### src/rtl/alu_entry_pkg.sv
// alu_entry_pkg
// Shared definitions for the operand/opcode entry controller:
//   - state_t : FSM state encoding, also driven onto the LED state port
//   - DEF_*   : default operand width, opcode width and watchdog limit
package alu_entry_pkg;

    typedef enum logic [2:0] {
        ST_LOAD_A  = 3'd0,
        ST_LOAD_B  = 3'd1,
        ST_LOAD_OP = 3'd2,
        ST_EXEC    = 3'd3,
        ST_SHOW    = 3'd4
    } state_t;

    localparam int DEF_WIDTH   = 4;
    localparam int DEF_OPW     = 3;
    localparam int DEF_TIMEOUT = 255;

endpackage

### src/rtl/rise_pulse.sv
// rise_pulse
// Turns a synchronized, debounced button level into a one-cycle pulse on
// its rising edge.
//   clk   in  system clock
//   rst   in  synchronous active-high reset
//   level in  debounced button level
//   pulse out high for one cycle when level goes 0 -> 1
// The history flop resets to 1 so a button held through reset produces no
// pulse until it has been released and pressed again.
module rise_pulse (
    input  logic clk,
    input  logic rst,
    input  logic level,
    output logic pulse
);

    logic hist_q;
    logic hist_d;

    always_comb begin
        hist_d = level;
    end

    always_ff @(posedge clk) begin
        if (rst) begin
            hist_q <= 1'b1;
        end else begin
            hist_q <= hist_d;
        end
    end

    assign pulse = level & ~hist_q;

endmodule

### src/rtl/alu_entry_fsm.sv
// alu_entry_fsm
// Operand/opcode entry controller between the push-button debouncers and
// the ALU. ENTER presses step through A, B and opcode loads from the
// switches, then a one-cycle start is issued and the controller waits for
// alu_done, bounded by a cycle-count watchdog. CLEAR returns to the start
// and zeroes all entered values.
//   clk         in   system clock
//   rst         in   synchronous active-high reset
//   btn_enter   in   debounced ENTER level
//   btn_clear   in   debounced CLEAR level
//   sw          in   WIDTH switch value, sampled on ENTER
//   alu_done    in   ALU completion strobe (only honoured in EXEC)
//   op_a        out  WIDTH registered operand A
//   op_b        out  WIDTH registered operand B
//   opcode      out  OPW registered opcode (low bits of sw)
//   start       out  one-cycle ALU start, first EXEC cycle
//   state       out  current state code for LEDs
//   timeout_err out  sticky watchdog-expiry flag
module alu_entry_fsm
    import alu_entry_pkg::*;
#(
    parameter int WIDTH   = DEF_WIDTH,
    parameter int OPW     = DEF_OPW,
    parameter int TIMEOUT = DEF_TIMEOUT
) (
    input  logic             clk,
    input  logic             rst,
    input  logic             btn_enter,
    input  logic             btn_clear,
    input  logic [WIDTH-1:0] sw,
    input  logic             alu_done,
    output logic [WIDTH-1:0] op_a,
    output logic [WIDTH-1:0] op_b,
    output logic [OPW-1:0]   opcode,
    output logic             start,
    output logic [2:0]       state,
    output logic             timeout_err
);

    localparam int             WD_W    = $clog2(TIMEOUT + 1);
    localparam logic [WD_W-1:0] WD_LAST = WD_W'(TIMEOUT - 1);

    logic enter_rise;
    logic clear_rise;

    state_t           state_q,  state_d;
    logic [WIDTH-1:0] op_a_q,   op_a_d;
    logic [WIDTH-1:0] op_b_q,   op_b_d;
    logic [OPW-1:0]   opcode_q, opcode_d;
    logic             start_q,  start_d;
    logic             err_q,    err_d;
    logic [WD_W-1:0]  wd_q,     wd_d;

    rise_pulse u_enter_rise (
        .clk   (clk),
        .rst   (rst),
        .level (btn_enter),
        .pulse (enter_rise)
    );

    rise_pulse u_clear_rise (
        .clk   (clk),
        .rst   (rst),
        .level (btn_clear),
        .pulse (clear_rise)
    );

    always_ff @(posedge clk) begin
        if (rst) begin
            state_q  <= ST_LOAD_A;
            op_a_q   <= '0;
            op_b_q   <= '0;
            opcode_q <= '0;
            start_q  <= 1'b0;
            err_q    <= 1'b0;
            wd_q     <= '0;
        end else begin
            state_q  <= state_d;
            op_a_q   <= op_a_d;
            op_b_q   <= op_b_d;
            opcode_q <= opcode_d;
            start_q  <= start_d;
            err_q    <= err_d;
            wd_q     <= wd_d;
        end
    end

    always_comb begin
        state_d  = state_q;
        op_a_d   = op_a_q;
        op_b_d   = op_b_q;
        opcode_d = opcode_q;
        start_d  = 1'b0;   // start is only ever a single-cycle pulse
        err_d    = err_q;
        wd_d     = wd_q;

        if (clear_rise) begin
            // CLEAR outranks any simultaneous ENTER or alu_done.
            state_d  = ST_LOAD_A;
            op_a_d   = '0;
            op_b_d   = '0;
            opcode_d = '0;
            err_d    = 1'b0;
            wd_d     = '0;
        end else begin
            case (state_q)
                ST_LOAD_A: begin
                    if (enter_rise) begin
                        op_a_d  = sw;
                        state_d = ST_LOAD_B;
                    end
                end
                ST_LOAD_B: begin
                    if (enter_rise) begin
                        op_b_d  = sw;
                        state_d = ST_LOAD_OP;
                    end
                end
                ST_LOAD_OP: begin
                    if (enter_rise) begin
                        opcode_d = sw[OPW-1:0];
                        state_d  = ST_EXEC;
                        start_d  = 1'b1;
                        wd_d     = '0;
                        err_d    = 1'b0;
                    end
                end
                ST_EXEC: begin
                    // wd_q counts EXEC cycles already spent; expiry on the
                    // TIMEOUT-th cycle makes SHOW appear exactly TIMEOUT
                    // cycles after the start cycle. Completion wins a tie.
                    if (alu_done) begin
                        state_d = ST_SHOW;
                    end else if (wd_q == WD_LAST) begin
                        err_d   = 1'b1;
                        state_d = ST_SHOW;
                    end else begin
                        wd_d = wd_q + WD_W'(1);
                    end
                end
                ST_SHOW: begin
                    if (enter_rise) begin
                        state_d = ST_LOAD_A;
                    end
                end
                default: begin
                    // Unused codes 5..7 fall back to the entry point.
                    state_d = ST_LOAD_A;
                end
            endcase
        end
    end

    assign op_a        = op_a_q;
    assign op_b        = op_b_q;
    assign opcode      = opcode_q;
    assign start       = start_q;
    assign state       = state_q;
    assign timeout_err = err_q;

endmodule

### config.mk
export PLATFORM = asap7
export DESIGN_NAME = alu_entry_fsm
export DESIGN_NICKNAME = d
export VERILOG_FILES = /design/src/rtl/alu_entry_pkg.sv /design/src/rtl/rise_pulse.sv /design/src/rtl/alu_entry_fsm.sv
export SDC_FILE = /design/constraint.sdc
export NUM_CORES = 1
export LEC_CHECK = 0
export ABC_AREA = 1
export BUFFER_PORTS_ARGS = -buffer_cell BUFx2_ASAP7_75t_R
export CORE_ASPECT_RATIO = 1.4
export CORE_MARGIN = 1.2
export CORE_UTILIZATION = 30
export CORNER = TC
export DETAILED_ROUTE_END_ITERATION = 10
export GPL_TIMING_DRIVEN = 0
export PLACE_DENSITY = 0.45
export REMOVE_ABC_BUFFERS = 1
export SLEW_MARGIN = 20
export SYNTH_ARGS = -nofsm -noshare
export SYNTH_HDL_FRONTEND = slang
export SYNTH_SLANG_ARGS = --single-unit
### constraint.sdc
# times in ps, capacitances in fF
create_clock -name clk -period 310 [get_ports clk]
set_clock_uncertainty 20 [all_clocks]
set_input_delay 62 -clock clk [delete_from_list [all_inputs] [get_ports clk]]
set_output_delay 62 -clock clk [all_outputs]
set_load 5 [all_outputs]
### asap7_excerpts/config.mk
# Excerpt of asap7/config.mk
# A value set with ?= is a default, which the design's own settings replace.
export DONT_USE_CELLS          = *x1p*_ASAP7* *xp*_ASAP7*
export DONT_USE_CELLS          += SDF* ICG*
export IO_PLACER_H             ?= M4
export IO_PLACER_V             ?= M5
export PLACE_DENSITY ?= 0.60
export MIN_ROUTING_LAYER       ?= M2
export MIN_CLK_ROUTING_LAYER   ?= M4
export MAX_ROUTING_LAYER       ?= M7
### asap7_excerpts/tech.lef
# Excerpt of asap7/lef/asap7_tech_1x_201209.lef
LAYER M1
  TYPE ROUTING ;
  DIRECTION VERTICAL ;
  PITCH 0.036 ;
  WIDTH 0.018 ;
END M1
LAYER M2
  TYPE ROUTING ;
  DIRECTION HORIZONTAL ;
  WIDTH 0.018 ;
  PITCH 0.045 0.036 ;
END M2
LAYER M3
  TYPE ROUTING ;
  DIRECTION VERTICAL ;
  PITCH 0.036 ;
  WIDTH 0.018 ;
END M3
LAYER M4
  TYPE ROUTING ;
  DIRECTION HORIZONTAL ;
  PITCH 0.048 ;
  WIDTH 0.024 ;
END M4
LAYER M5
  TYPE ROUTING ;
  DIRECTION VERTICAL ;
  PITCH 0.048 ;
  WIDTH 0.024 ;
END M5
LAYER M6
  TYPE ROUTING ;
  DIRECTION HORIZONTAL ;
  PITCH 0.064 ;
  WIDTH 0.032 ;
END M6
LAYER M7
  TYPE ROUTING ;
  DIRECTION VERTICAL ;
  PITCH 0.064 ;
  WIDTH 0.032 ;
  TYPE ROUTING ;
  DIRECTION VERTICAL ;
END M7
# Excerpt of asap7/lef/asap7sc7p5t_28_R_1x_220121a.lef
SITE asap7sc7p5t
  CLASS CORE ;
  SIZE 0.054 BY 0.270 ;
END asap7sc7p5t
### asap7_excerpts/setRC.tcl
# Excerpt of asap7/setRC.tcl
# Resistance in kohm and capacitance in fF, per um of wire. Final timing uses extracted values instead.
set_layer_rc -layer M2 -resistance 4.62311E-02 -capacitance 1.84542E-01
set_layer_rc -layer M3 -resistance 3.63251E-02 -capacitance 1.53955E-01
set_layer_rc -layer M4 -resistance 2.03083E-02 -capacitance 1.89434E-01
set_layer_rc -layer M5 -resistance 1.93005E-02 -capacitance 1.71593E-01
set_layer_rc -layer M6 -resistance 1.18619E-02 -capacitance 1.76146E-01
set_layer_rc -layer M7 -resistance 1.25311E-02 -capacitance 1.47030E-01
set_wire_rc -signal -resistance 3.23151E-02 -capacitance 1.73323E-01
set_wire_rc -clock -resistance 5.13971E-02 -capacitance 1.44549E-01
### asap7_excerpts/cells.lib
/* Excerpt of the cell library that the flow read, with its values unchanged. Cells: for some kinds
   of gate, the type with the most total area after synthesis (run 1). Some cells of the worst setup
   path after synthesis (run 1) are included. Delay tables are given for some arcs of that path, cut
   to the rows and columns near its slews and loads. Units and nominal conditions, the same in each
   file, are given once. Other cells, attributes and tables are omitted. */
/* asap7/lib/NLDM/asap7sc7p5t_AO_RVT_TT_nldm_211120.lib.gz */
library (asap7sc7p5t_AO_RVT_TT_nldm_211120) {
  delay_model : table_lookup;
  capacitive_load_unit (1,ff);
  leakage_power_unit : "1pW";
  time_unit : "1ps";
  voltage_unit : "1V";
  input_threshold_pct_fall : 50;
  input_threshold_pct_rise : 50;
  nom_temperature : 25;
  nom_voltage : 0.7;
  output_threshold_pct_fall : 50;
  output_threshold_pct_rise : 50;
  slew_lower_threshold_pct_fall : 10;
  slew_lower_threshold_pct_rise : 10;
  slew_upper_threshold_pct_fall : 90;
  slew_upper_threshold_pct_rise : 90;
  operating_conditions (PVT_0P7V_25C) {
    process : 1;
    temperature : 25;
    voltage : 0.7;
  }
  cell (AOI21x1_ASAP7_75t_R) {
    area : 0.11664;
    leakage_power () {
      value : 126.959;
    }
    pin (Y) {
      direction : output;
      function : "(!A1 * !B) + (!A2 * !B)";
      max_capacitance : 23.04;
    }
    pin (A1) {
      direction : input;
      capacitance : 1.11252;
    }
    pin (A2) {
      direction : input;
      capacitance : 0.963289;
    }
    pin (B) {
      direction : input;
      capacitance : 1.13437;
    }
  }
}
/* asap7/lib/NLDM/asap7sc7p5t_INVBUF_RVT_TT_nldm_220122.lib.gz */
library (asap7sc7p5t_INVBUF_RVT_TT_nldm_211120) {
  lu_table_template (delay_template_7x7_x1) {
    variable_1 : input_net_transition;
    variable_2 : total_output_net_capacitance;
  }
  cell (INVx1_ASAP7_75t_R) {
    area : 0.04374;
    leakage_power () {
      value : 51.1588;
    }
    pin (Y) {
      direction : output;
      function : "!A";
      max_capacitance : 46.08;
      timing () {
        related_pin : "A";
        timing_sense : negative_unate;
        timing_type : combinational;
        cell_rise (delay_template_7x7_x1) {
          index_1 ("5, 10, 20");
          index_2 ("1.44, 2.88");
          values ( \
            "9.84125, 15.5755", \
            "11.6159, 17.3129", \
            "15.2686, 21.1646" \
          );
        }
      }
    }
    pin (A) {
      direction : input;
      capacitance : 0.619928;
    }
  }
}
/* asap7/lib/NLDM/asap7sc7p5t_OA_RVT_TT_nldm_211120.lib.gz */
library (asap7sc7p5t_OA_RVT_TT_nldm_211120) {
  lu_table_template (delay_template_7x7_x1) {
    variable_1 : input_net_transition;
    variable_2 : total_output_net_capacitance;
  }
  cell (OA21x2_ASAP7_75t_R) {
    area : 0.10206;
    pin (Y) {
      direction : output;
      function : "(A1 * B) + (A2 * B)";
      max_capacitance : 92.16;
      timing () {
        related_pin : "A1";
        timing_sense : positive_unate;
        timing_type : combinational;
        cell_rise (delay_template_7x7_x1) {
          index_1 ("5, 10");
          index_2 ("1.44, 2.88");
          values ( \
            "21.0349, 24.7127", \
            "22.5516, 26.2269" \
          );
        }
      }
    }
    pin (A1) {
      direction : input;
      capacitance : 0.554684;
    }
    pin (A2) {
      direction : input;
      capacitance : 0.584891;
    }
    pin (B) {
      direction : input;
      capacitance : 0.572654;
    }
  }
}
/* asap7/lib/NLDM/asap7sc7p5t_SEQ_RVT_TT_nldm_220123.lib */
library (asap7sc7p5t_SEQ_RVT_TT_nldm_220123) {
  lu_table_template (delay_template_7x7) {
    variable_1 : input_net_transition;
    variable_2 : total_output_net_capacitance;
  }
  cell (DFFHQNx1_ASAP7_75t_R) {
    area : 0.2916;
    leakage_power () {
      value : 229.737;
    }
    pin (QN) {
      direction : output;
      function : "IQN";
      max_capacitance : 46.08;
      timing () {
        related_pin : "CLK";
        timing_sense : non_unate;
        timing_type : rising_edge;
        cell_rise (delay_template_7x7) {
          index_1 ("5, 10");
          index_2 ("1.44, 2.88, 5.76");
          values ( \
            "51.7585, 59.6949, 73.0025", \
            "53.4897, 61.4278, 74.7336" \
          );
        }
      }
    }
    pin (CLK) {
      direction : input;
      capacitance : 0.474736;
    }
    pin (D) {
      direction : input;
      capacitance : 0.558822;
    }
    ff (IQN,IQNN) {
      clocked_on : "CLK";
      next_state : "!D";
    }
  }
}
/* asap7/lib/NLDM/asap7sc7p5t_SIMPLE_RVT_TT_nldm_211120.lib.gz */
library (asap7sc7p5t_SIMPLE_RVT_TT_nldm_211120) {
  lu_table_template (delay_template_7x7_x1) {
    variable_1 : input_net_transition;
    variable_2 : total_output_net_capacitance;
  }
  cell (AND2x2_ASAP7_75t_R) {
    area : 0.08748;
    pin (Y) {
      direction : output;
      function : "(A * B)";
      max_capacitance : 92.16;
      timing () {
        related_pin : "B";
        timing_sense : positive_unate;
        timing_type : combinational;
        cell_rise (delay_template_7x7_x1) {
          index_1 ("10, 20, 40");
          index_2 ("1.44, 2.88");
          values ( \
            "21.042, 24.6474", \
            "24.0901, 27.6689", \
            "29.1856, 32.8519" \
          );
        }
      }
    }
    pin (A) {
      direction : input;
      capacitance : 0.483326;
    }
    pin (B) {
      direction : input;
      capacitance : 0.526322;
    }
  }
  cell (NAND2x1_ASAP7_75t_R) {
    area : 0.08748;
    leakage_power () {
      value : 91.2355;
    }
    pin (Y) {
      direction : output;
      function : "(!A) + (!B)";
      max_capacitance : 46.08;
    }
    pin (A) {
      direction : input;
      capacitance : 0.990183;
    }
    pin (B) {
      direction : input;
      capacitance : 0.990331;
    }
  }
  cell (NOR2x1_ASAP7_75t_R) {
    area : 0.08748;
    leakage_power () {
      value : 82.0628;
    }
    pin (Y) {
      direction : output;
      function : "(!A * !B)";
      max_capacitance : 46.08;
      timing () {
        related_pin : "B";
        timing_sense : negative_unate;
        timing_type : combinational;
        cell_fall (delay_template_7x7_x1) {
          index_1 ("20, 40, 80");
          index_2 ("0.72, 1.44, 2.88");
          values ( \
            "11.6821, 14.8341, 19.867", \
            "15.2783, 19.5744, 26.2043", \
            "20.1884, 25.9605, 35.1044" \
          );
        }
      }
    }
    pin (A) {
      direction : input;
      capacitance : 1.00136;
    }
    pin (B) {
      direction : input;
      capacitance : 1.01718;
    }
  }
}
Word-level counts from Yosys, hierarchy flattened
Cells that the tools add are included.
{ "word_totals": {"latch_bits": 0, "ff_bits": 26, "mem_count": 0, "out_inout_bits": 16, "in_bits": 9, "rom_bits": 0, "ram_bits": 0, "elab_cells": 54} }
{ "classes": {"n_div": 0, "muxes": 16, "add_sub_neg": 1, "order_cmp": 0, "n_reduce_logical": 10, "bitwise_logic": 5, "n_eq_ne": 13, "shifts": 0, "mul": 0} }
{ "ops": {"columns": ["operator", "n"], "rows": [
  ["$mux W8", 3],
  ["$mux W3", 6],
  ["$pmux W8 S2", 1],
  ["$pmux W3 S5", 1],
  ["$ne A2 B2 Y1 const B", 7],
  ["$add A8 B1 Y8 const B", 1],
  ["$eq A8 B8 Y1 const B", 1],
  ["$reduce_and A4 Y1", 2],
  ["$eq A3 B2 Y1 const B", 2],
  ["$reduce_and A2 Y1", 3],
  ["$reduce_and A5 Y1", 1],
  ["$mux W1", 4],
  ["$eq A3 B1 Y1 const B", 1],
  ["$eq A3 B3 Y1 const B", 1],
  ["$logic_not A3 Y1", 1],
  ["$ne A3 B3 Y1 const B", 1],
  ["$not A1 Y1", 3],
  ["$reduce_or A3 Y1", 1],
  ["$and A1 B1 Y1", 2],
  ["$pmux W1 S2", 1],
  ["$reduce_bool A2 Y1", 1],
  ["$reduce_or A2 Y1", 1]
]} }

Logic depth before layout (Yosys ltp)
Gate-level depths: netlist (run 1).
{ "logic_depth": {"depth_word": 4, "mapped_depth": 8, "depth_no_buf": 7} }

By module
A second synthesis (run 1) with hierarchy kept.
{ "hier_totals": {"hier_cells": 174, "hier_area_um2": 20.864} }
{ "by_module_without_submodules": {"columns": ["mod", "n_inst", "area_each_um2", "seq_area_each_um2", "cells_each"], "rows": [
  ["alu_entry_fsm", 1, 19.493, 6.998, 164],
  ["rise_pulse", 2, 0.685, 0.292, 5]
]} }

Least setup slack after synthesis (run 1)
No wires, ideal clock.
{ "synth_timing": {"kind": "register to register", "from": "reg wd_q[0]", "to": "reg wd_q[6]", "path_slack_ps": 53.2, "path_buffers": 0, "required_ps": 272.6, "setup_ps": 17.4, "arrival_time_ps": 219.4, "period_less_slack_ps": 256.8, "stages_incl_launch_ff": 8, "path_cell_list": "DFFHQNx1 NOR2x2 NAND2x2 NOR2x1 AND2x2 INVx1 AND2x2 OA21x2"} }
{ "synth_via": {"elab_chain_len": 4, "word_cells_on_any_way": 7, "classes_between": "add/sub (1); eq/ne (2); mux (3); reduce/logical (1)"} }
{ "synth_rtl": {"columns": ["item", "line", "text"], "rows": [
  ["start: declaration", "alu_entry_fsm.sv:52", "logic [WD_W-1:0] wd_q, wd_d;"],
  ["start signal: assignment", "alu_entry_fsm.sv:84", "wd_q <= wd_d;"],
  ["$add A8 B1 Y8", "alu_entry_fsm.sv:138", "wd_d = wd_q + WD_W'(1);"],
  ["$mux W8", "alu_entry_fsm.sv:134", "end else if (wd_q == WD_LAST) begin"],
  ["$mux W8", "alu_entry_fsm.sv:132", "if (alu_done) begin"],
  ["$pmux W8 S2", "alu_entry_fsm.sv:106", "case (state_q)"]
]} }
Parallel ways exist; a longest one is shown, timed or not. The select of a mux whose other input is x is not followed.
A chain may end at the register's enable or synchronous reset.

Worst setup path after layout (run 1)
{ "layout_timing": {"from": "reg state_q[2] (netlist: state[2])", "to": "reg wd_q[3]"} }
{ "layout_via": {"elab_chain_len": 3, "word_cells_on_any_way": 8, "classes_between": "eq/ne (5); mux (1); reduce/logical (2)"} }
{ "layout_rtl": {"columns": ["item", "line", "text"], "rows": [
  ["start: declaration", "alu_entry_fsm.sv:46", "state_t state_q, state_d;"],
  ["start signal: assignment", "alu_entry_fsm.sv:78", "state_q <= state_d;"],
  ["$eq A3 B2 Y1", "alu_entry_fsm.sv:106", null],
  ["$ne A2 B2 Y1 (no source line) or $reduce_bool A2 Y1 (tied branches)", null, null],
  ["$reduce_and A4 Y1 (no source line)", null, null]
]} }
Parallel ways exist; a longest one is shown, timed or not.

The excerpt's cells in the synthesized netlist (run 1)
{ "synth_cells_by_type": {"columns": ["cell_type", "n", "total_area_um2"], "rows": [
  ["DFFHQNx1", 26, 7.582],
  ["NAND2x1", 24, 2.100],
  ["NOR2x1", 17, 1.487],
  ["AOI21x1", 10, 1.166],
  ["INVx1", 26, 1.137],
  ["OA21x2", 5, 0.510],
  ["AND2x2", 5, 0.437],
  ["other types (18)", 56, 6.765],
  ["all cells", 169, 21.185]
]} }

Slew, load and delay along the worst setup path after synthesis (run 1)
No wires, ideal clock.
{ "synth_launch": {"kind": "register to register", "launch_clk_at_ps": 0.0} }
{ "synth_path_arcs": {"columns": ["cell_type", "arc", "edges", "input_slew_ps", "fanout", "output_load_fF", "arc_delay_ps"], "rows": [
  ["DFFHQNx1", "CLK -> QN", "rise -> rise", 0.0, 4, 5.58, 70.5],
  ["NOR2x2", "A -> Y", "rise -> fall", 59.3, 4, 4.73, 30.1],
  ["NAND2x2", "B -> Y", "fall -> rise", 32.0, 5, 4.94, 25.2],
  ["NOR2x1", "B -> Y", "rise -> fall", 33.8, 2, 1.08, 16.1],
  ["AND2x2", "B -> Y", "fall -> fall", 16.4, 2, 1.77, 23.8],
  ["INVx1", "A -> Y", "fall -> rise", 11.1, 2, 1.64, 12.8],
  ["AND2x2", "B -> Y", "rise -> rise", 17.4, 1, 0.55, 21.1],
  ["OA21x2", "A1 -> Y", "rise -> rise", 8.2, 1, 0.56, 19.8]
]} }
{ "synth_path_end": {"arrival_time_ps": 219.4, "required_ps": 272.6, "path_slack_ps": 53.2} }

==> metrics.csv, run 1 <==
stage,metric,value,unit
worst_setup_path,CP dominant cell by count,NAND2x2,
synth,post-synth top area cell,DFFHQNx1,
cts,clock sink count,26,
timing,max frequency,3.51,GHz
timing,final-report setup violation count,0,
worst_setup_path,critical path capture point type,flip-flop,
floorplan,Die Ht,12.3,microns
worst_setup_path,slowest CP cell,DFFHQNx1,
drt,Post-Route WL,382,microns
synth,Mapped Area,21.2,sq um
cts,CTS Root Cell,BUFx2,
cells_and_area,synth-to-layout area growth,17.1,%
floorplan,die width,9.50,microns
cts,H-tree levels,1,
min_path,hold depth,3,
drt,DR iter-0 viols,9,
worst_setup_path,r2r setup slk,25,ps
cts,Post CTS Setup Buffer Count,0,
cts,"Hold-fix buffers, CTS",0,
worst_setup_path,worst r2r dst,wd_q[3],
timing,Relative slew margins,69.0,%
floorplan,row cnt,36,
synth,synth top area cells,"DFFHQNx1 36%, NAND2x1 9.9%, NOR2x1 7.0%",
grt,vias in the first global route,1375,
synth,"Distinct cells, synth",25,
synth,top cell type's share of synthesized area,35.8,%
timing,final period demand of the worst path,285,ps
synth,sequential element share of the synthesized area,35.8,%
cells_and_area,ANT cells,0,
pwr,Leak Pwr,21.0,nW
worst_setup_path,crit-path max FO,7,
synth,Cells after Synth,169,
status,status,completed,
timing,worst hold margin,1.92,ps
grt,first-pass GRT wire length,636,microns
job,maxcap violations,0,
cts,Clock transition at path regs,45,ps
timing,final setup TNS,0,ps
cells_and_area,share of cells above drive strength 1,34.4,%
worst_setup_path,crit-path max cell delay,96,ps
worst_setup_path,WP data required,328,ps
pwr,worst IR drop on VDD,0.00155,V
cts,clk buf depth,2,
cts,CTS tree,done,
drt,routed len/inst,1.45,microns
cts,post-CTS resize count,0,
place,hpwl dp,312,microns
timing,final worst slack,24.8,ps
synth,top_reg_cell synth,DFFHQNx1,
timing,unrepaired setup endpoints after global routing,false,
worst_setup_path,critical path class,flip-flop to flip-flop,
synth,synth cell count leaders,"26 x DFFHQNx1, 26 x INVx1, 24 x NAND2x1",
pwr,Cell Pwr Density,6630,nW/um^2
floorplan,Initial Util,31.0,%
worst_setup_path,crit path cell chain,"NAND2x2, INVx2, NAND3x1, NAND2x2, NAND2x2, OAI21x1, AOI21x1",
synth,Mapped Avg Cell Area,0.125,sq um
grt,Total GRT Usage,4.25,%
place,placed instance count,261,
drt,Post-DRT Antenna Nets,0,
floorplan,Core Area,68.2,sq um
synth,Post-synth ARST share,0,%
place,Final Wtd Congestion,0.509,
cts,total CTS buffers,3,
synth,YS warnings,1,
worst_setup_path,Reg-to-Reg Start,state[2],
timing,Worst Tran Pin Value,99.2,ps
place,placed cell areas,24.6,sq um
drt,vias,1364,
cells_and_area,"Core Util, Final",36.4,%
cells_and_area,final instance area,24.8,sq um
floorplan,Die Area,117,sq um
cells_and_area,Nets,203,
pwr,PnR Total Power,165,uW
drt,drt first pass iters,2,
worst_setup_path,startpoint class of the critical path,flip-flop,
min_path,Min-Delay Endpoint,u_clear_rise.hist_q,
worst_setup_path,WP data arrival,303,ps
drt,DRC,0,
cells_and_area,post-route insts no fill,264,
place,Place WS,23.5,ps
grt,largest net degree at the start of global routing,14,
min_path,hold crit path type,input port to flip-flop,
worst_setup_path,reg2reg path depth,7,
floorplan,I/O pins,25,
timing,Final Max Tran Viols,0,
grt,gr ovfl total,0,
min_path,Hold Startpoint,btn_clear,
drt,routed vias/inst,5.17,
timing,Fin. Hold Viols,0,
timing,crit share post-route,92.0,%
synth,Yosys reg bits,26,
place,port bufs,24,
cts,clock latency on the worst-skew pair,51,ps
==> registers in the layout, indices dropped and copies added, names as in the netlist <==
name and cells:
start 1, state 3, timeout_err 1, op_b 4, u_clear_rise.hist_q 1, opcode 3
u_enter_rise.hist_q 1, wd_q 8, op_a 4
==> cell type report <==
| class | count | area, sq um |
|---|---|---|
| well taps | 72 | 2.10 |
| inverters | 32 | 1.50 |
| repair buffers | 24 | 1.75 |
| multi-input cells | 107 | 11.7 |
| clock buffers | 3 | 0.219 |
| fillers | 347 | 43.4 |
| flip-flops and latches | 26 | 7.58 |
==> critical path: cells and delay by family, from the launching register on <==
family          cells  cell delay (ps)
compound gates      2               30
flops               1               96
simple gates        4              105
buf+inv             1               17
==> layer usage <==
layer	GRT usage (%)	up-vias	routed length (microns)
M1	-	578	-
M2	8.31	731	145
M3	9.36	41	204
M4	1.16	14	18
M5	1.64	0	14
M6	0	0	0
M7	0	-	0
==> cells in the final DEF, fill, tap and decap left out <==
cell      count
INVx1        26
OA211x2       8
NAND2x2       6
AND2x6        1
AND2x2        5
NOR2x1       17
AO22x2        3
AOI211x1      1
OA21x2        5
NOR3x1        2
OR3x1         1
OAI21x1       6
INVx3         1
NAND2x1      24
DFFHQNx1     26
AOI21x1      10
NAND3x1       6
XOR2x2        1
BUFx2        27
OR2x2         1
AND3x1        1
AO21x1        6
INVx2         5
NOR2x2        3
==> worst max-delay path by stage <==
stage / startpoint / slack, ps / end
after global placement: rst / 24 / wd_q[3]
after CTS: state[2] / 22 / wd_q[3]
after global routing: state[2] / 11 / wd_q[1]
final: state[2] / 25 / wd_q[3]
after floorplan: state[2] / 47 / wd_q[3]
after detailed placement: rst / 24 / wd_q[3]
==> power by group <==
group	switching (mW)	leakage (nW)	internal, mW
combinational	0.0135	15.1	0.00782
sequential	0.00258	5.72	0.101
clock	0.0296	0.205	0.0102
==> logic make-up after synthesis <==
family          synth area share (%)
compound gates                  21.0
xor+xnor                       0.757
buf+inv                         9.15
flops                           35.8
simple gates                    33.3
(Power assumes the default switching activity.)
==> inputs of run 2 (changes only) <==
ABC_AREA = 0   (was 1)
PLACE_DENSITY = 0.58   (was 0.45)
==> run 2 against run 1 <==
  * Worst setup slack worse by 9.2 ps
  * Hold slack better by 7.8 ps
  * Die area down 16%
  * Power down 2.0%
  * Critical path depth down 2
  * Synthesized cell count down 21%
  * Cell count down 16%
  * Combinational power down 34%
  * Non-clock buffer count unchanged
  * Global-route usage down 0.16 points
  * Critical path type unchanged
==> metrics.csv, run 2 <==
stage,metric,value,unit
grt,first-pass GRT wire length,516,microns
synth,Adder-Cell Fraction of Synth Area,0,%
pwr,Gate power share,8.7,%
synth,YS warnings,1,
synth,dominant cell by count in the synthesized netlist,DFFHQNx1,
worst_setup_path,critical path capture point type,flip-flop,
pwr,power share of the clock group,28.5,%
worst_setup_path,WP data required,330,ps
cells_and_area,Nets,167,
synth,Mapped Avg Cell Area,0.128,sq um
floorplan,I/O pins,25,
worst_setup_path,WP data arrival,314,ps
pwr,Sw Pwr,39.4,uW
synth,post-synthesis simple-gate area fraction,21.0,%
synth,top cell type's share of synthesized area,44.7,%
floorplan,Die Area,98.9,sq um
cts,Post CTS Setup Buffer Count,0,
cts,total CTS buffers,3,
synth,top_reg_cell synth,DFFHQNx1,
pwr,Seq pwr share,62.8,%
cells_and_area,"Core Util, Final",38.0,%
floorplan,Core Area,54.1,sq um
place,hpwl dp,256,microns
cells_and_area,fill count,293,
cts,H-tree levels,1,
place,placed instance count,217,
cells_and_area,post-route insts no fill,221,
min_path,hold crit path type,input port to flip-flop,
timing,final setup TNS,0,ps
cells_and_area,ANT cells,0,
cells_and_area,number of flip-flops in the largest register,8,
synth,sequential element share of the synthesized area,44.7,%
drt,drt first pass iters,2,
timing,Worst Tran Pin Value,113,ps
worst_setup_path,critical path class,flip-flop to flip-flop,
pwr,P_int,122,uW
cells_and_area,synth-to-layout area growth,21.0,%
synth,area share of xor/xnor cells in the synthesized design,1.89,%
drt,DRC,0,
synth,post-synth top area cell,DFFHQNx1,
cells_and_area,share of cells above drive strength 1,41.4,%
floorplan,Die Ht,11.3,microns
floorplan,die width,8.76,microns
synth,synth cell count leaders,"26 x DFFHQNx1, 22 x INVx1, 14 x AO21x1, 14 x OA211x2",
synth,Post-synth ARST share,0,%
place,port bufs,24,
drt,Post-DRT Antenna Nets,0,
cts,Clock transition at path regs,45,ps
timing,unrepaired setup endpoints after global routing,false,
synth,Yosys reg bits,26,
cts,CTS tree,done,
cts,CTS Root Cell,BUFx2,
timing,Relative slew margins,64.7,%
pwr,Leak Pwr,19.1,nW
synth,Cells after Synth,133,
cts,clock sink count,26,
pwr,worst IR drop on VDD,0.00156,V
cts,clk buf depth,2,
timing,final-report setup violation count,0,
pwr,PnR Total Power,161,uW
drt,routed len/inst,1.46,microns
floorplan,Initial Util,31.4,%
grt,gr ovfl total,0,
drt,DR iter-0 viols,22,
synth,Compound-Gate Fraction of Synth Area,24.0,%
cts,"Hold-fix buffers, CTS",0,
floorplan,row cnt,32,
job,maxcap violations,0,
cells_and_area,"most common cell after layout, fill and taps aside",BUFx2,
drt,routed vias/inst,5.52,
grt,Total GRT Usage,4.09,%
synth,synth top area cells,"DFFHQNx1 45%, OA211x2 9.6%, AO21x1 7.2%",
grt,vias in the first global route,1210,
worst_setup_path,startpoint class of the critical path,flip-flop,
synth,largest family of logic cells by synthesized area,compound AO/OA/AOI/OAI gates,
grt,largest net degree at the start of global routing,20,
timing,crit share post-route,95.0,%
timing,worst hold margin,9.69,ps
worst_setup_path,crit-path max FO,7,
place,Final Wtd Congestion,0.478,
cells_and_area,most frequent cells in the layout,"27 x BUFx2, 25 x DFFHQNx1, 21 x INVx1",
timing,final period demand of the worst path,294,ps
status,status,completed,
timing,Fin. Hold Viols,0,
pwr,switch share,24.4,%
drt,vias,1219,
cts,clock latency on the worst-skew pair,51,ps
synth,"Distinct cells, synth",23,
timing,max frequency,3.40,GHz
timing,Final Max Tran Viols,0,
cells_and_area,"Most flops, register",wd_q,
synth,Mapped Area,17.0,sq um
pwr,Cell Pwr Density,7850,nW/um^2
drt,Post-Route WL,322,microns
==> run 2: cell count changes after synthesis, sizes merged, moves of 3 or more <==
cell / change
AOI21: -9
OR3: +5
AO21: +8
NAND3: -6
AO22: -3
AND4: +4
AND3: +7
OR2: +3
NAND2: -25
NOR2: -17
INV: -9
OA211: +6
==> run 2: worst paths after layout <==
check	to	depth (start not counted)	slack (ps)	startpoint
max	wd_q[7]	5	16	wd_q[5]
min	u_enter_rise.hist_q	2	10	rst
max reg2reg	wd_q[7]	5	16	wd_q[5]
min reg2reg	timeout_err	2	46	timeout_err
==> run 2: what timing repair did <==
| item | 4_1_cts | 5_1_grt |
|---|---|---|
| setup endpoints to repair | 1 | 1 |
| resized for setup | 1 | 1 |
| pin swaps | 0 | 0 |
==> run 2: per-stage QoR <==
| step | area, sq um | worst slack, ps |
|---|---|---|
| after floorplan | 16.6 | 33.6 |
| after global placement | 20.2 | 22.7 |
| after detailed placement | 20.2 | 20.5 |
| after CTS | 20.5 | 1.84 |
| after global routing | 20.5 | 7.33 |
| final | 20.5 | 15.6 |
==> run 2: critical path, stage by stage (launching register included) <==
cell and delay, ps:
DFFHQNx1 75, OR3x1 42, OR4x1 51, OAI21x1 40, OR4x1 28, AND3x2 27
==> run 2: cell type report <==
| type | instances | area, sq um | share of cell area, % |
|---|---|---|---|
| multi-input cells | 80 | 7.96 | 38.8 |
| flip-flops and latches | 26 | 7.60 | 37.0 |
| well taps | 64 | 1.87 | 9.08 |
| repair buffers | 24 | 1.75 | 8.52 |
| inverters | 23 | 1.04 | 5.04 |
| clock buffers | 4 | 0.335 | 1.63 |
==> run 2: layer usage <==
metal	wire, microns	vias up	share of wire, %	global-route usage [%]
M1	-	501	-	-
M2	115	660	36	6.92
M3	174	45	54	9.51
M4	22	13	6.8	1.78
M5	10	0	3.1	1.56
M6	0	0	0	0
M7	0	-	0	0
==> run 2: cell families after synthesis <==
| family | after synthesis |
|---|---|
| and+or+nand+nor | 39 |
| buffers and inverters | 27 |
| xor gates and xnor gates | 2 |
| AOI/OAI and AO/OA | 39 |
| DFF | 26 |
==> run 2: power by group through the flow <==
stage                     combinational [mW]  clock (mW)  sequential (mW)
final                                 0.0141      0.0459            0.101
after global routing                  0.0148      0.0496            0.101
after CTS                             0.0142      0.0468            0.101
after detailed placement              0.0142           0            0.106
after global placement                0.0140           0            0.106
after floorplan                      0.00924           0            0.106
==> inputs of run 3 (changes only) <==
BUFFER_PORTS_ARGS = not set   (was -buffer_cell BUFx2_ASAP7_75t_R)
DONT_BUFFER_PORTS = 1   (was not set)
PLACE_DENSITY = 0.54   (was 0.58)
==> run 3 against run 2 <==
  * Power fell by 2.9%
  * Largest cell class unchanged
  * Hold slack worse by 4.8 ps
  * Core utilization fell by 2.4 points
  * Register-to-register slack lost 3 ps
==> metrics.csv, run 3 (synthesis gave the netlist of run 2 again) <==
stage,metric,value,unit
status,status,completed,
grt,Total GRT Usage,4.06,%
pwr,P_int,116,uW
cts,post-CTS resize count,0,
cells_and_area,ANT cells,0,
timing,final-report setup violation count,0,
place,Final Wtd Congestion,0.478,
worst_setup_path,crit-path max cell delay,94,ps
cells_and_area,synth-to-layout area growth,13.3,%
cells_and_area,share of cells above drive strength 1,32.9,%
place,Place WS,19.4,ps
timing,final worst slack,11.5,ps
cts,CTS tree,done,
timing,Fin. Hold Viols,0,
timing,worst hold margin,4.91,ps
worst_setup_path,crit path cell chain,INVx1,
cts,total CTS buffers,3,
cts,Clock transition at path regs,48,ps
timing,unrepaired setup endpoints after global routing,true,
cts,clk buf depth,2,
drt,Post-Route WL,315,microns
worst_setup_path,Reg-to-Reg Start,wd_q[4],
worst_setup_path,slowest CP cell,DFFHQNx1,
cells_and_area,"most common cell after layout, fill and taps aside",DFFHQNx1,
worst_setup_path,critical path capture point type,output pin,
timing,Worst Tran Pin Value,110,ps
grt,first-pass GRT wire length,517,microns
cts,clock sink count,26,
worst_setup_path,startpoint class of the critical path,flip-flop,
worst_setup_path,WP data required,228,ps
place,port bufs,0,
floorplan,die width,8.76,microns
cts,H-tree levels,1,
pwr,Seq pwr share,64.6,%
drt,vias,1156,
cells_and_area,Nets,150,
place,hpwl dp,244,microns
drt,Post-DRT Antenna Nets,0,
worst_setup_path,Worst Setup EP,state[0],
drt,DR iter-0 viols,30,
pwr,power share of the clock group,27.6,%
floorplan,row cnt,32,
job,maxcap violations,0,
cells_and_area,"Most flops, register",wd_q,
cts,CTS Root Cell,BUFx2,
floorplan,Die Area,98.9,sq um
min_path,hold crit path type,input port to flip-flop,
worst_setup_path,cell family with most CP delay,flip-flops,
grt,gr ovfl total,0,
cells_and_area,number of flip-flops in the largest register,8,
floorplan,I/O pins,25,
pwr,Sw Pwr,40.2,uW
floorplan,Core Area,54.1,sq um
worst_setup_path,start point of the critical path,state[0],
worst_setup_path,crit-path max FO,11,
worst_setup_path,critical path depth,1,
floorplan,Die Ht,11.3,microns
pwr,switch share,25.7,%
pwr,Cell Pwr Density,8150,nW/um^2
grt,largest net degree at the start of global routing,20,
worst_setup_path,worst r2r dst,wd_q[7],
floorplan,Initial Util,31.4,%
pwr,Gate power share,7.8,%
drt,routed len/inst,1.54,microns
worst_setup_path,WP data arrival,216,ps
cells_and_area,"Core Util, Final",35.5,%
timing,final period demand of the worst path,298,ps
drt,routed vias/inst,5.67,
grt,vias in the first global route,1167,
drt,DRC,0,
worst_setup_path,r2r setup slk,13,ps
drt,drt first pass iters,3,
cts,clock latency on the worst-skew pair,52,ps
timing,Final Max Tran Viols,0,
timing,final setup TNS,0,ps
timing,max frequency,3.35,GHz
worst_setup_path,reg2reg path depth,5,
timing,Relative slew margins,65.5,%
worst_setup_path,critical path class,flip-flop to output pin,
pwr,worst IR drop on VDD,0.00160,V
pwr,Leak Pwr,16.9,nW
cells_and_area,most frequent cells in the layout,"26 x DFFHQNx1, 22 x INVx1, 14 x AO21x1, 14 x OA211x2, 10 x BUFx2",
timing,crit share post-route,96.3,%
worst_setup_path,Crit path buffers/inverters,1,
-- run 3: cell types whose count changed in the layout (fill, tap and decap cells not counted), sizes merged --
| cell | change |
|---|---|
| BUF | -18 |
| INV | +1 |
-- run 3: power by group through the flow --
| stage | clock [mW] | combinational, mW | sequential (mW) |
|---|---|---|---|
| 6_report | 0.0433 | 0.0121 | 0.101 |
| 5_1_grt | 0.0462 | 0.0129 | 0.101 |
| 4_1_cts | 0.0438 | 0.0122 | 0.101 |
| 3_5_place_dp | 0 | 0.0103 | 0.106 |
| 3_3_place_gp | 0 | 0.0103 | 0.106 |
| 2_1_floorplan | 0 | 0.00924 | 0.106 |
-- run 3: worst min-delay path by stage --
stage | startpoint | endpoint | slack, ps | depth (start not counted)
6_report | btn_enter | u_enter_rise.hist_q | 5 | 2
5_1_grt | btn_enter | u_enter_rise.hist_q | 3 | 2
4_1_cts | btn_enter | u_enter_rise.hist_q | 5 | 2
3_5_place_dp | timeout_err | timeout_err | 50 | 2
3_3_place_gp | timeout_err | timeout_err | 49 | 2
2_1_floorplan | timeout_err | timeout_err | 46 | 2
-- run 3: stage by stage --
stage	power (mW)	std cells	area [sq um]
finish	0.157	204	19.2
global route	0.160	204	19.2
CTS	0.157	204	19.2
detailed placement	0.116	193	18.4
global placement	0.116	193	18.4
floorplan	0.115	129	16.6
-- run 3: final cells by class --
cell class,instances,area [sq um]
multi-input combinational,80,7.96
clock inverter,1,0.0729
sequential,26,7.58
tap,64,1.87
fill,273,34.9
clock buffer,3,0.219
timing repair buffer,7,0.510
inverter,23,1.02
-- run 3: repair_timing --
action	4_1_cts	5_1_grt
endpoints found under the setup margin	0	1
hold buffers	7	0
hold endpoints to repair	13	0
setup buffers	0	0
-- run 3: metal layers --
layer	track usage, %	wire [microns]	vias up
M3	9.15	160	72
M6	0	0	0
M1	-	-	467
M4	1.91	31	14
M2	7.08	107	603
M5	1.56	15	0
M7	0	0	-
